<file path="src/rtl/frontend_pkg.sv">
// Shared frontend types: fetch FSM states, architectural widths and a PC alignment helper.
package frontend_pkg;

   localparam int XLEN       = 32;
   localparam int INST_BYTES = 4;

   typedef logic [XLEN-1:0] addr_t;

   typedef enum logic [1:0] {
      IDLE,
      RUN,
      FLUSH
   } fetch_state_t;

   // Instructions are word aligned, so the low address bits of a target are dropped.
   function automatic addr_t align_pc(input addr_t pc);
      return pc & ~addr_t'(INST_BYTES - 1);
   endfunction

endpackage

</file>
<file path="src/rtl/fetch_controller_if.sv">
// Fetch-side bus: request path to instruction memory and push/flush/pop path to the instruction queue.
interface fetch_controller_if;
   import frontend_pkg::*;

   logic  mem_req_out;
   addr_t mem_addr_out;
   addr_t mem_data_in;
   logic  iq_valid_out;
   addr_t iq_instruction_out;
   logic  iq_flush_out;
   logic  iq_pop_in;

   modport master (
      output mem_req_out, mem_addr_out, iq_valid_out, iq_instruction_out, iq_flush_out,
      input  mem_data_in, iq_pop_in
   );

   modport slave (
      input  mem_req_out, mem_addr_out, iq_valid_out, iq_instruction_out, iq_flush_out,
      output mem_data_in, iq_pop_in
   );

endinterface

</file>
<file path="src/rtl/fetch_resp_pipe.sv">
// Valid-only shift register that tracks outstanding memory reads; a clear kills every read in flight.
module fetch_resp_pipe #(
   parameter int DEPTH = 2
) (
   input  logic clk_in,
   input  logic rst_in,
   input  logic clear_in,
   input  logic valid_in,
   output logic valid_out
);

   logic [DEPTH-1:0] stage;

   always_ff @(posedge clk_in or posedge rst_in) begin
      if (rst_in) begin
         stage <= '0;
      end else if (clear_in) begin
         stage <= '0;
      end else begin
         stage[0] <= valid_in;
         for (int i = 1; i < DEPTH; i++) begin
            stage[i] <= stage[i-1];
         end
      end
   end

   assign valid_out = stage[DEPTH-1];

endmodule

</file>
<file path="src/rtl/fetch_controller.sv">
// Instruction fetch sequencer: owns the PC, issues credit-limited pipelined reads and
// forwards returned words to the instruction queue, flushing on branch redirects.
module fetch_controller
   import frontend_pkg::*;
#(
   parameter int    QUEUE_SIZE  = 4,
   parameter int    MEM_LATENCY = 2,
   parameter addr_t BOOT_PC     = 32'h0000_0000
) (
   input  logic                clk_in,
   input  logic                rst_in,
   input  logic                start_in,
   input  logic                halt_in,
   input  logic                redirect_valid_in,
   input  addr_t               redirect_pc_in,
   output logic                busy_out,
   fetch_controller_if.master  bus
);

   localparam int CREDIT_W = $clog2(QUEUE_SIZE + 1);
   typedef logic [CREDIT_W-1:0] credit_t;

   fetch_state_t state, state_next;
   addr_t        pc, pc_next;
   credit_t      credits, credits_next;
   logic         issue;
   logic         resp_valid;

   // NOTE: sequential state uses non-blocking assignments so every flop samples pre-edge values.
   always_ff @(posedge clk_in or posedge rst_in) begin
      if (rst_in) begin
         state   <= IDLE;
         pc      <= BOOT_PC;
         credits <= credit_t'(QUEUE_SIZE);
      end else begin
         state   <= state_next;
         pc      <= pc_next;
         credits <= credits_next;
      end
   end

   // NOTE: every output of this block gets a default first, so no path can infer a latch.
   always_comb begin
      issue        = (state == RUN) && (credits != '0) && !redirect_valid_in;
      state_next   = state;
      pc_next      = pc;
      credits_next = credits - credit_t'(issue) + credit_t'(bus.iq_pop_in);

      unique case (state)
         IDLE:    if (start_in && !halt_in) state_next = RUN;
         RUN:     if (halt_in) state_next = IDLE;
         FLUSH:   state_next = RUN;
         default: state_next = IDLE;
      endcase

      if (issue) begin
         pc_next = pc + addr_t'(INST_BYTES);
      end

      // A redirect overrides halt/start and reclaims every credit held by killed reads or flushed entries.
      if (redirect_valid_in) begin
         state_next   = FLUSH;
         pc_next      = align_pc(redirect_pc_in);
         credits_next = credit_t'(QUEUE_SIZE);
      end
   end

   fetch_resp_pipe #(
      .DEPTH (MEM_LATENCY)
   ) u_resp_pipe (
      .clk_in    (clk_in),
      .rst_in    (rst_in),
      .clear_in  (redirect_valid_in),
      .valid_in  (issue),
      .valid_out (resp_valid)
   );

   assign bus.mem_req_out        = issue;
   assign bus.mem_addr_out       = pc;
   assign bus.iq_valid_out       = resp_valid && !redirect_valid_in && (state != FLUSH);
   assign bus.iq_instruction_out = bus.mem_data_in;
   assign bus.iq_flush_out       = (state == FLUSH);
   assign busy_out               = (state != IDLE);

   credit_bound_a: assert property (@(posedge clk_in) disable iff (rst_in)
      credits <= credit_t'(QUEUE_SIZE));

endmodule

</file>
<file path="src/flat_wrapper.sv">
// flat-port wrapper written by rule: the top's interface ports become plain ports
module fetch_controller_flat import frontend_pkg::*;
#(
   parameter int    QUEUE_SIZE  = 4,
   parameter int    MEM_LATENCY = 2,
   parameter addr_t BOOT_PC     = 32'h0000_0000
)
  (clk_in, rst_in, start_in, halt_in, redirect_valid_in, redirect_pc_in, busy_out, bus_mem_req_out, bus_mem_addr_out, bus_iq_valid_out, bus_iq_instruction_out, bus_iq_flush_out, bus_mem_data_in, bus_iq_pop_in);
  fetch_controller_if bus_i ();
  input  logic clk_in;
  input  logic rst_in;
  input  logic start_in;
  input  logic halt_in;
  input  logic redirect_valid_in;
  input  addr_t redirect_pc_in;
  output logic busy_out;
  output wire logic [$bits(bus_i.mem_req_out)-1:0] bus_mem_req_out;
  output wire logic [$bits(bus_i.mem_addr_out)-1:0] bus_mem_addr_out;
  output wire logic [$bits(bus_i.iq_valid_out)-1:0] bus_iq_valid_out;
  output wire logic [$bits(bus_i.iq_instruction_out)-1:0] bus_iq_instruction_out;
  output wire logic [$bits(bus_i.iq_flush_out)-1:0] bus_iq_flush_out;
  input wire logic [$bits(bus_i.mem_data_in)-1:0] bus_mem_data_in;
  input wire logic [$bits(bus_i.iq_pop_in)-1:0] bus_iq_pop_in;
  assign bus_mem_req_out = bus_i.mem_req_out;
  assign bus_mem_addr_out = bus_i.mem_addr_out;
  assign bus_iq_valid_out = bus_i.iq_valid_out;
  assign bus_iq_instruction_out = bus_i.iq_instruction_out;
  assign bus_iq_flush_out = bus_i.iq_flush_out;
  assign bus_i.mem_data_in = bus_mem_data_in;
  assign bus_i.iq_pop_in = bus_iq_pop_in;
  fetch_controller #(.QUEUE_SIZE(QUEUE_SIZE), .MEM_LATENCY(MEM_LATENCY), .BOOT_PC(BOOT_PC)) u_core (.clk_in(clk_in), .rst_in(rst_in), .start_in(start_in), .halt_in(halt_in), .redirect_valid_in(redirect_valid_in), .redirect_pc_in(redirect_pc_in), .busy_out(busy_out), .bus(bus_i));
endmodule
</file>
<file path="config.mk">
export PLATFORM = ihp-sg13g2
export DESIGN_NAME = fetch_controller_flat
export DESIGN_NICKNAME = d
export VERILOG_FILES = /design/src/rtl/frontend_pkg.sv /design/src/rtl/fetch_controller_if.sv /design/src/rtl/fetch_resp_pipe.sv /design/src/rtl/fetch_controller.sv /design/src/flat_wrapper.sv
export SDC_FILE = /design/constraint.sdc
export NUM_CORES = 1
export LEC_CHECK = 0
export ABC_AREA = 1
export BUFFER_PORTS_ARGS = -buffer_cell sg13g2_buf_2
export CORE_MARGIN = 18
export CORE_UTILIZATION = 36
export CTS_CLUSTER_DIAMETER = 200
export CTS_CLUSTER_SIZE = 7
export DETAILED_ROUTE_END_ITERATION = 6
export HOLD_SLACK_MARGIN = 0.05
export PLACE_DENSITY = 0.66
export SLEW_MARGIN = 20
export SYNTH_ARGS = -nofsm -noshare
export SYNTH_HDL_FRONTEND = slang
export SYNTH_SLANG_ARGS = --single-unit
</file>
<file path="constraint.sdc">
create_clock -name clk_in -period 4.85 [get_ports clk_in]
set_input_delay 0.485 -clock clk_in [delete_from_list [all_inputs] [get_ports clk_in]]
set_output_delay 0.485 -clock clk_in [all_outputs]
set_load 0.05 [all_outputs]
</file>
== Word-level counts from Yosys, hierarchy flattened ==
Cells that the tools add are included.

* Bits in latches: 0
* Output and inout port bits: 68
* Flip-flop bits (word level): 39
* Memories kept: 0
* RAM bits: 0
* Bits in read-only memories: 0
* Logic and storage cells: 32

* Reduce and logical (&&, ||, !) cells: 12
* Eq/ne operators: 5
* Bitwise logic cells: 0
* Magnitude comparators: 0
* Shifts and indexed selects: 0
* Div/mod/pow operators: 0
* Multiplexer cells: 8
* Multiply operators: 0
* Add/sub/neg operators: 3

{| class="wikitable"
|+ Operator list
! cell !! count
|-
| $mux W32 || 2
|-
| $add A32 B3 Y32 const B || 1
|-
| $mux W2 || 4
|-
| $pmux W2 S3 || 1
|-
| $logic_and A1 B1 Y1 || 5
|-
| $reduce_bool A2 Y1 || 2
|-
| $add A3 B1 Y3 || 1
|-
| $mux W3 || 1
|-
| $ne A3 B2 Y1 const B || 1
|-
| $ne A3 B3 Y1 const B || 1
|-
| $reduce_bool A3 Y1 || 1
|-
| $sub A3 B1 Y3 || 1
|-
| $eq A2 B1 Y1 const B || 1
|-
| $eq A2 B2 Y1 const B || 1
|-
| $logic_not A1 Y1 || 2
|-
| $logic_not A2 Y1 || 1
|-
| $ne A2 B2 Y1 const B || 1
|-
| $reduce_and A2 Y1 || 1
|}

== Depth between registers and ports, before layout ==
Gate-level depths: netlist of run 1.

* Depth after elaboration: 6
* Gate-level depth with buffers: 14
* Gate-level depth less buffers: 14

== Cells and area by module ==
From an unflattened synthesis of run 1, not the netlist that was laid out.

* Cells, all modules: 281
* Area total of the unflattened synthesis: 3925.5 um^2

{| class="wikitable"
|+ By module, submodules not included
! module !! area an instance (um^2) !! instances !! seq. area each (um^2) !! cells each
|-
| fetch_controller || 3785.8 || 1 || 1714.6 || 274
|-
| fetch_resp_pipe || 139.7 || 1 || 98.0 || 7
|}

== Worst setup path before layout of run 1 ==
OpenSTA, ideal clock, no wires.

* Path kind: flip-flop to flip-flop
* From: register u_core.pc[2], in the netlist u_core.bus.mem_addr_out[2]
* To: register u_core.pc[31], in the netlist u_core.bus.mem_addr_out[31]
* Buffers on the path: 0
* Path slack: 2.278 ns
* Data arrival time: 2.451 ns
* Setup time: 0.120 ns
* Data required time: 4.730 ns
* Cell stages (with the launch flop): 15
* Cells stage by stage: dfrbpq_1 nand3_1 nor3_2 nand4_1 nor3_2 nand4_1 nor3_2 nand4_1 nor3_2 nand4_1 nor3_2 nand3_1 nand2b_2 nand3_1 nand2_1

* Word-level cells in the longest chain between the ends: 3

{| class="wikitable"
|+ RTL lines
! what !! line !! RTL
|-
| start, declared || fetch_controller.sv:24 || <nowiki>addr_t pc, pc_next;</nowiki>
|-
| start signal, assigned || fetch_controller.sv:37 || <nowiki>pc <= pc_next;</nowiki>
|-
| $add A32 B3 Y32 || fetch_controller.sv:57 || <nowiki>pc_next = pc + addr_t'(INST_BYTES);</nowiki>
|-
| $mux W32 || fetch_controller.sv:56 || <nowiki>if (issue) begin</nowiki>
|-
| $mux W32 || fetch_controller.sv:61 || <nowiki>if (redirect_valid_in) begin</nowiki>
|}

No other way between the ends. The select of a mux whose other input is x is not followed.
A chain may end at the register's enable or synchronous reset.

== Worst setup path after layout of run 1 ==
Ends and elaborated chain as after synthesis.

==> flow_summary.ini, run 1 <==
[run_status]
status = completed

[drt]
via_count = 1882
wl_metal2_microns = 4640
vias_per_cell = 5.63
wl_metal4_microns = 27
ant_nets = 0
wl_per_cell_microns = 25.7
drc = 0
drt-initial-drc-count = 73
drt_pre_antenna_iters = 4
metal3_wirelength_microns = 3920
wl_microns = 8590

[setup_path]
r2r_cells = 14
worst-path-buf-inv = 0
endpoint_kind = register
r2r-start = u_core.bus.mem_addr_out[2]
path_max_fanout = 6
critPathLaunchType = register
cp.arrival_ns = 3.11
crit_chain = nand3_1, nor3_2, nand4_1, nor3_2, nand4_1, nor3_2, nand4_1, nor3_2, nand4_1, nor3_2, nand3_1, nand2b_2, nand3_1, nand2_1
cpMostUsedCell = nor3_2
reg2reg_slack_ns = 1.85
r2r_end = u_core.bus.mem_addr_out[31]
worstSetupPathType = register to register
slowest_stage = nand4_1
required_ns = 4.96
cpPeakStageDelay_ns = 0.31
cp_top_family = simple AND/OR/NAND/NOR gates

[power]
ir_drop_mv = 2.41
power_density_nw_per_um2 = 169
leakage_nw = 397
p_total_uw = 759

[die]
rows = 27
core_region_area_sq_um = 10600
taps = 0
start_util_pct = 36.9
die_area_sq_um = 19700
ios = 138
dieWidth_microns = 140
die_h_microns = 140

[final_layout]
stdcell_count = 334
nets = 403
antennaDiodeCount = 0
area_growth_pct = 14.9
fillers = 685
drive_above_1_share_pct = 25.4
final_util_pct = 42.5

[global_route]
grt-ovfl-total = 0
grt_pass1_vias = 1984
grt_usage_pct = 6.15
grt_util_metal3_pct = 9.98
gr-max-usage-layer = Metal2
metal2_usage_pct = 15.2
grt_max_degree = 9
antenna_found_initial = 0
grt_pass1_wl_microns = 13300
grt_use_metal4_pct = 0.0239

[timing]
finalMaxSlewViolations = 0
drv_fanout = 0
hold_violations = 0
worst_slew_pin_slew_ns = 0.339
layout_min_cycle_time_ns = 3.00
setup_tns_ns = 0
slew_headroom_pct = 86.5
max_freq_ghz = 0.334
fin_worst_skew_ns = 0.00196
fin_crit_sh_pct = 61.8
hold_slack_ns = 0.266
setup_viol_count_final = 0
rsz0062_at_grt = no

[logic_synthesis]
synth_area_sq_um = 3910
ys_seq_area_share_pct = 46.4
postSynthCellCount = 278
yosysWarnings = 1
yosysUniqueCellTypes = 22
avgSynthCellArea_sq_um = 14.1
ys_ff_latch = 37

[cts]
ctsHoldBuffers = 0
cts_resized = 0
h-tree-depth = 3
root_buffer = buf_4
cts_made_buffers = 9
cts_setup_buffers = 0
cts.clk_slew.worst_paths_ns = 0.04
clk_path_buf_depth = 2
cts_tree = built
worstSkewPairLatency_ns = 0.23
cts_sinks = 37

[hold_path]
min_from = u_core.u_resp_pipe.stage[0]
worstHoldEndpoint = u_core.u_resp_pipe.stage[1]
whs_path_depth = 1
hold_class = register to register

[placement]
globalplace.congestion = 0.518
dp.cells = 322
port-buffer-count = 69
dp_hpwl_microns = 6850

[run]
maxCapViolations = 0
## area by class of cell
| class | count | area (sq um) | area share, % |
|---|---|---|---|
| Sequential cell | 37 | 1810 | 40.3 |
| Multi-Input combinational cell | 169 | 1620 | 36.0 |
| Timing Repair Buffer | 86 | 749 | 16.7 |
| Inverter | 28 | 152 | 3.39 |
| Clock buffer | 9 | 131 | 2.91 |
| Clock inverter | 3 | 16.3 | 0.363 |
| Tie cell | 2 | 14.5 | 0.323 |
## state kept, by name (all words and copies together) (netlist names)
name,count
u_core.credits,3
u_core.u_resp_pipe.stage,2
u_core.bus.mem_addr_out,30
u_core.state,2
## cell families after synthesis
| kind of cell | Yosys count | synth area share [%] |
|---|---|---|
| other | 1 | 0.186 |
| AND/OR/NAND/NOR | 106 | 23.9 |
| AO/OA/AOI/OAI | 49 | 12.2 |
| XOR/XNOR | 14 | 5.20 |
| buffers and inverters | 71 | 12.1 |
| flip-flops | 37 | 46.4 |
## power by group
part	total (mW)	switching [mW]	internal, mW
Clock	0.141	0.0710	0.0698
Combinational	0.149	0.100	0.0491
Sequential	0.469	0.0206	0.448
Total	0.759	0.192	0.567
## worst register-to-register path, stage delays in order, from the launching register on
cell,delay (ns)
dfrbpq_1,0.24
nand3_1,0.19
nor3_2,0.16
nand4_1,0.24
nor3_2,0.19
nand4_1,0.26
nor3_2,0.20
nand4_1,0.31
nor3_2,0.22
nand4_1,0.29
nor3_2,0.27
nand3_1,0.18
nand2b_2,0.05
nand3_1,0.07
nand2_1,0.04
## through the flow
step	worst slack, ns	instance area (sq um)
finish	1.85	4490
global route	1.45	4490
CTS	1.84	4490
detailed placement	1.91	4350
global placement	2.01	4350
floorplan	2.28	3920
## how the worst max path moves through the flow
stage / start / end / depth (start not counted)
after floorplan: u_core.bus.mem_addr_out[2] / u_core.bus.mem_addr_out[31] / 14
after global placement: u_core.bus.mem_addr_out[2] / u_core.bus.mem_addr_out[31] / 14
after detailed placement: u_core.bus.mem_addr_out[2] / u_core.bus.mem_addr_out[31] / 14
after CTS: u_core.bus.mem_addr_out[2] / u_core.bus.mem_addr_out[31] / 14
after global routing: u_core.bus.mem_addr_out[2] / u_core.bus.mem_addr_out[31] / 14
final: u_core.bus.mem_addr_out[2] / u_core.bus.mem_addr_out[31] / 14
## synthesized netlist by cell type
cell type | number | area (sq um)
buf_1 | 42 | 305
nand2_1 | 40 | 290
dfrbpq_1 | 37 | 1810
inv_1 | 28 | 152
o21ai_1 | 22 | 200
nand3_1 | 21 | 191
a22oi_1 | 19 | 206
nor2_1 | 12 | 87.1
xnor2_1 | 12 | 174
a21oi_1 | 8 | 72.6
nand2b_1 | 8 | 72.6
nand4_1 | 5 | 54.4
nor2b_1 | 5 | 45.4
nor3_2 | 5 | 81.6
nor3_1 | 4 | 36.3
nand3b_1 | 3 | 38.1
xor2_1 | 2 | 29.0
and3_1 | 1 | 12.7
buf_4 | 1 | 14.5
nand2_2 | 1 | 10.9
nand2b_2 | 1 | 14.5
tielo | 1 | 7.26
## cell usage in the layout, fill, tap and decap left out
| cell | instances |
|---|---|
| dfrbpq_1 | 37 |
| nand2b_2 | 1 |
| xor2_1 | 2 |
| nor3_1 | 4 |
| nand4_1 | 5 |
| nand2b_1 | 8 |
| a22oi_1 | 19 |
| nand3_1 | 21 |
| nor3_2 | 5 |
| a21oi_1 | 8 |
| and3_1 | 1 |
| nor2b_1 | 5 |
| nor2_1 | 12 |
| o21ai_1 | 22 |
| buf_4 | 9 |
| nand3b_1 | 3 |
| buf_1 | 17 |
| nand2_1 | 40 |
| buf_2 | 69 |
| tielo | 2 |
| inv_1 | 31 |
| xnor2_1 | 12 |
| nand2_2 | 1 |
## routing by layer
layer | up-vias | part of all wire, %
Metal1 | 1027 | -
Metal3 | 8 | 46
Metal4 | 0 | 0.31
Metal5 | - | 0
Metal2 | 847 | 54
No activity file was read; power rests on OpenSTA's default activity.
==> inputs of run 2 (changes only) <==
- ABC_AREA: 1 -> 0
- PLACE_DENSITY: 0.66 -> 0.65
- clock period: 4.85 -> 2.9 ns (I/O delays scaled with it)
==> run 2 against run 1 <==
  * Clock skew is essentially flat
  * Design area is 6.2% higher
  * Combinational power is 46% higher
  * Worst setup slack got worse by 0.61 ns
  * Wire length fell by 1.2%
==> flow_summary.ini, run 2 <==
[run_status]
status = completed

[cts]
cts_setup_buffers = 0
cts_resized = 0
cts.clk_slew.worst_paths_ns = 0.04
worstSkewPairLatency_ns = 0.23
h-tree-depth = 3
root_buffer = buf_4
cts_made_buffers = 9
cts_tree = built
cts_sinks = 37
ctsHoldBuffers = 0
clk_path_buf_depth = 2

[hold_path]
whs_path_depth = 3
hold_class = primary input to register

[logic_synthesis]
ys.flop_type = dfrbpq_1
yosysWarnings = 1
ys_ff_latch = 37
synthTopCellsByArea = dfrbpq_1 (43%), buf_1 (7.0%), nand3_1 (6.4%), nand2_1 (6.2%), o21ai_1 (4.9%)
yosysMostFrequentCell = buf_1
yosysUniqueCellTypes = 31
ys_seq_area_share_pct = 42.9
postSynthCellCount = 289
synth_area_sq_um = 4230
yosysTopAreaCell = dfrbpq_1
synth_top_area_share_pct = 42.9
synth_common_cells = buf_1 (41), dfrbpq_1 (37), nand2_1 (36)
avgSynthCellArea_sq_um = 14.6

[setup_path]
cp.arrival_ns = 1.76
r2r_cells = 6
required_ns = 3.01
endpoint_kind = register
worstSetupPathType = register to register
cpMostUsedCell = and4_1
crit_chain = and4_1, and4_1, nand4_1, buf_1, or4_1, nand3_1
cpPeakStageDelay_ns = 0.39
critPathLaunchType = register
slowest_stage = nand4_1
path_max_fanout = 8

[final_layout]
stdcell_count = 345
antennaDiodeCount = 0
final_common_cell = buf_2
largest_reg_flops = 30
nets = 414
final_util_pct = 41.7
final_cell_mix = buf_2 (69), dfrbpq_1 (37), nand2_1 (36)
fillers = 748
drive_above_1_share_pct = 24.6
area_growth_pct = 12.8

[timing]
worst_slew_pin_slew_ns = 0.439
hold_slack_ns = 0.224
max_freq_ghz = 0.604
slew_headroom_pct = 82.5
fin_crit_sh_pct = 57.1
hold_violations = 0
finalMaxSlewViolations = 0
setup_viol_count_final = 0
fin_worst_skew_ns = 0.00227
rsz0062_at_grt = no
layout_min_cycle_time_ns = 1.65
setup_tns_ns = 0
drv_fanout = 0

[drt]
wl_metal2_microns = 4840
via_count = 1987
vias_per_cell = 5.76
ant_nets = 0
drt-initial-drc-count = 117
drc = 0
wl_per_cell_microns = 24.6
wl_microns = 8490
drt_pre_antenna_iters = 4
wl_metal4_microns = 91
metal3_wirelength_microns = 3560

[placement]
port-buffer-count = 69
globalplace.congestion = 0.511
dp_hpwl_microns = 6720
dp.cells = 333

[run]
maxCapViolations = 0

[power]
leakage_nw = 432
p_total_mw = 1.22
ir_drop_mv = 2.35
power_density_nw_per_um2 = 256

[die]
core_region_area_sq_um = 11400
ios = 138
dieWidth_microns = 144
taps = 0
die_area_sq_um = 20800
start_util_pct = 37.0
rows = 28
die_h_microns = 144

[global_route]
grt_pass1_wl_microns = 13400
grt_max_degree = 9
grt_usage_pct = 5.66
antenna_found_initial = 0
grt-ovfl-total = 0
grt_pass1_vias = 2072
[run 2: cell families after synthesis]
group | share of synthesized area [%]
compound gates | 8.11
xor+xnor | 5.84
buf+inv | 10.0
flops | 42.9
mux | 0.858
other cells | 0.172
simple gates | 32.1
[run 2: final timing paths]
kind	slack [ns]	to	startpoint
worst max-delay path	1.25	u_core.bus.mem_addr_out[30]	u_core.bus.mem_addr_out[13]
max in group asynchronous	1.84	u_core.credits[1]	rst_in
min in group asynchronous	0.34	u_core.bus.mem_addr_out[24]	rst_in
worst min-delay path	0.22	u_core.bus.mem_addr_out[10]	redirect_pc_in[10]
worst max register to register	1.25	u_core.bus.mem_addr_out[30]	u_core.bus.mem_addr_out[13]
worst min register to register	0.26	u_core.u_resp_pipe.stage[1]	u_core.u_resp_pipe.stage[0]
[run 2: metal layers]
metal   part of all wire [%]  global-route usage [%]
Metal2                    57                    15.0
Metal3                    42                    8.40
Metal4                   1.1                  0.0659
Metal5                     0                       0
[run 2: layout make-up]
class	count	area, sq um	area share [%]
multi-input cells	198	1980	41.6
flip-flops and latches	37	1810	38.0
repair buffers	91	786	16.5
clock buffers	9	131	2.74
inverters	5	27.2	0.571
clock inverters	3	16.3	0.342
tie cells	2	14.5	0.304
[run 2: where the power goes]
group / switching (mW) / total, mW / internal, mW
sequential: 0.0341 / 0.769 / 0.735
clock: 0.118 / 0.235 / 0.117
combinational: 0.140 / 0.218 / 0.0778
total: 0.292 / 1.22 / 0.930
[run 2: through the flow]
| stage | instance area, sq um | setup slack, ns |
|---|---|---|
| floorplan | 4230 | 1.44 |
| global placement | 4620 | 1.29 |
| detailed placement | 4620 | 1.24 |
| CTS | 4770 | 1.23 |
| global route | 4770 | 1.11 |
| finish | 4770 | 1.25 |
[run 2: worst max-delay path: cells and delay by family, from the launching register on]
| kind | cells | cell delay (ns) |
|---|---|---|
| simple gates | 5 | 1.04 |
| flops | 1 | 0.26 |
| buf+inv | 1 | 0.23 |
==> inputs of run 3 (changes only) <==
- PLACE_DENSITY: 0.65 -> 0.67
- clock period: 2.9 -> 1.5 ns (I/O delays scaled with it)
==> run 3 against run 2 <==
  * Worst setup slack lost 1.1 ns
  * First-iteration DRC count shrank 29%
  * Maximum frequency grew 22%
  * Clock power grew 94%
  * Sequential share of layout area shrank 0.60 points
  * Hold slack lost 0.14 ns
  * Combinational power grew 97%
  * Sequential cell count is the same
  * Die area is the same
  * Critical path type unchanged
==> flow_summary.ini, run 3 (synthesis results as in run 2) <==
[run_status]
status = completed

[drt]
wl_microns = 8670
drc = 0
wl_per_cell_microns = 24.5
via_count = 2002
vias_per_cell = 5.66
drt_pre_antenna_iters = 4
ant_nets = 0
drt-initial-drc-count = 83

[setup_path]
worstSetupPathType = register to register
worst-path-buf-inv = 2
setup.worst_path.end = u_core.bus.mem_addr_out[27]
cpPeakStageDelay_ns = 0.24
cp.arrival_ns = 1.47
critPathLaunchType = register
reg2reg_slack_ns = 0.14
slowest_stage = and4_2
path_max_fanout = 8
required_ns = 1.61
r2r_end = u_core.bus.mem_addr_out[27]
r2r-start = u_core.bus.mem_addr_out[6]
cpMostUsedCell = buf_2
cp_top_family = simple AND/OR/NAND/NOR gates
crit_chain = and4_2, and4_1, nand4_1, buf_2, buf_2, or4_1, nand3_1
endpoint_kind = register
r2r_cells = 7
startpoint = u_core.bus.mem_addr_out[6]
crit_cells = 7

[cts]
worstSkewPairLatency_ns = 0.23
cts_made_buffers = 9
cts.clk_slew.worst_paths_ns = 0.05
root_buffer = buf_4
h-tree-depth = 3
ctsHoldBuffers = 0
clk_path_buf_depth = 2
cts_sinks = 37
cts_setup_buffers = 0
cts_resized = 0
cts_tree = built

[placement]
globalplace.congestion = 0.510
port-buffer-count = 69
dp_hpwl_microns = 7010

[timing]
layout_min_cycle_time_ns = 1.36
hold_violations = 0
max_freq_ghz = 0.736
rsz0062_at_grt = no
setup_tns_ns = 0
fin_worst_skew_ns = 0.00676
worst_slew_pin_slew_ns = 0.339
finalMaxSlewViolations = 0
drv_fanout = 0
fin_crit_sh_pct = 90.6
setup_viol_count_final = 0
slew_headroom_pct = 86.5

[final_layout]
largest_reg_flops = 30
drive_above_1_share_pct = 24.9
final_common_cell = buf_2
area_growth_pct = 14.6
final_cell_mix = buf_2 (71), dfrbpq_1 (37), nand2_1 (36)
nets = 423
antennaDiodeCount = 0

[die]
rows = 28
core_region_area_sq_um = 11400
ios = 138
start_util_pct = 37.0
taps = 0
die_area_sq_um = 20800
die_h_microns = 144
dieWidth_microns = 144

[global_route]
grt_usage_pct = 5.83
antenna_found_initial = 0
grt-ovfl-total = 0
grt_pass1_wl_microns = 13600
grt_pass1_vias = 2018
grt_max_degree = 9

[hold_path]
whs_path_depth = 3
hold_class = primary input to register

[power]
power_density_nw_per_um2 = 489
leakage_nw = 428
ir_drop_mv = 3.41
p_total_mw = 2.37

[run]
maxCapViolations = 0
## run 3: routing by layer
layer	up-vias	GRT usage, %	wire length, microns
Metal2	853	16.1	5000
Metal1	1116	-	-
Metal3	31	8.12	3510
Metal4	2	0.154	147
Metal5	-	0	7
## run 3: stage by stage
| stage | cells | setup WS (ns) | hold WS (ns) | util [%] | cell area [sq um] |
|---|---|---|---|---|---|
| 2_1_floorplan | 290 | 0.0704 | 0.246 | - | 4230 |
| 3_3_place_gp | 342 | 0.173 | 0.250 | 41.1 | 4700 |
| 3_5_place_dp | 342 | 0.147 | 0.253 | 41.1 | 4700 |
| 4_1_cts | 354 | 0.132 | 0.0718 | 42.4 | 4850 |
| 5_1_grt | 354 | 0.0299 | 0.0608 | 42.4 | 4850 |
| 6_report | 354 | 0.141 | 0.0841 | 42.4 | 4850 |
## run 3: tightest hold or removal path: cells and delay by family
| family | cells | cell delay [ns] |
|---|---|---|
| AND/OR/NAND/NOR | 1 | 0.04 |
| AO/OA/AOI/OAI | 1 | 0.04 |
| buffers and inverters | 1 | 0.06 |
## run 3: power by group
part | total (mW) | switching [mW] | internal [mW]
sequential | 1.49 | 0.0648 | 1.42
combinational | 0.430 | 0.275 | 0.155
clock | 0.456 | 0.230 | 0.226
total | 2.37 | 0.569 | 1.80
## run 3: layout make-up
class / count / area [sq um]
sequential: 37 / 1810
tie: 2 / 14.5
multi-input combinational: 198 / 1980
fill: 751 / 6580
clock inverter: 3 / 16.3
inverter: 5 / 27.2
clock buffer: 9 / 131
timing repair buffer: 100 / 862
## run 3: how the worst min path moves through the flow
stage,slack [ns],startpoint,endpoint
finish,0.08,redirect_pc_in[10],u_core.bus.mem_addr_out[10]
CTS,0.07,redirect_pc_in[10],u_core.bus.mem_addr_out[10]
floorplan,0.25,u_core.u_resp_pipe.stage[0],u_core.u_resp_pipe.stage[1]
global placement,0.25,u_core.u_resp_pipe.stage[0],u_core.u_resp_pipe.stage[1]
detailed placement,0.25,u_core.u_resp_pipe.stage[0],u_core.u_resp_pipe.stage[1]
global route,0.06,redirect_pc_in[13],u_core.bus.mem_addr_out[13]
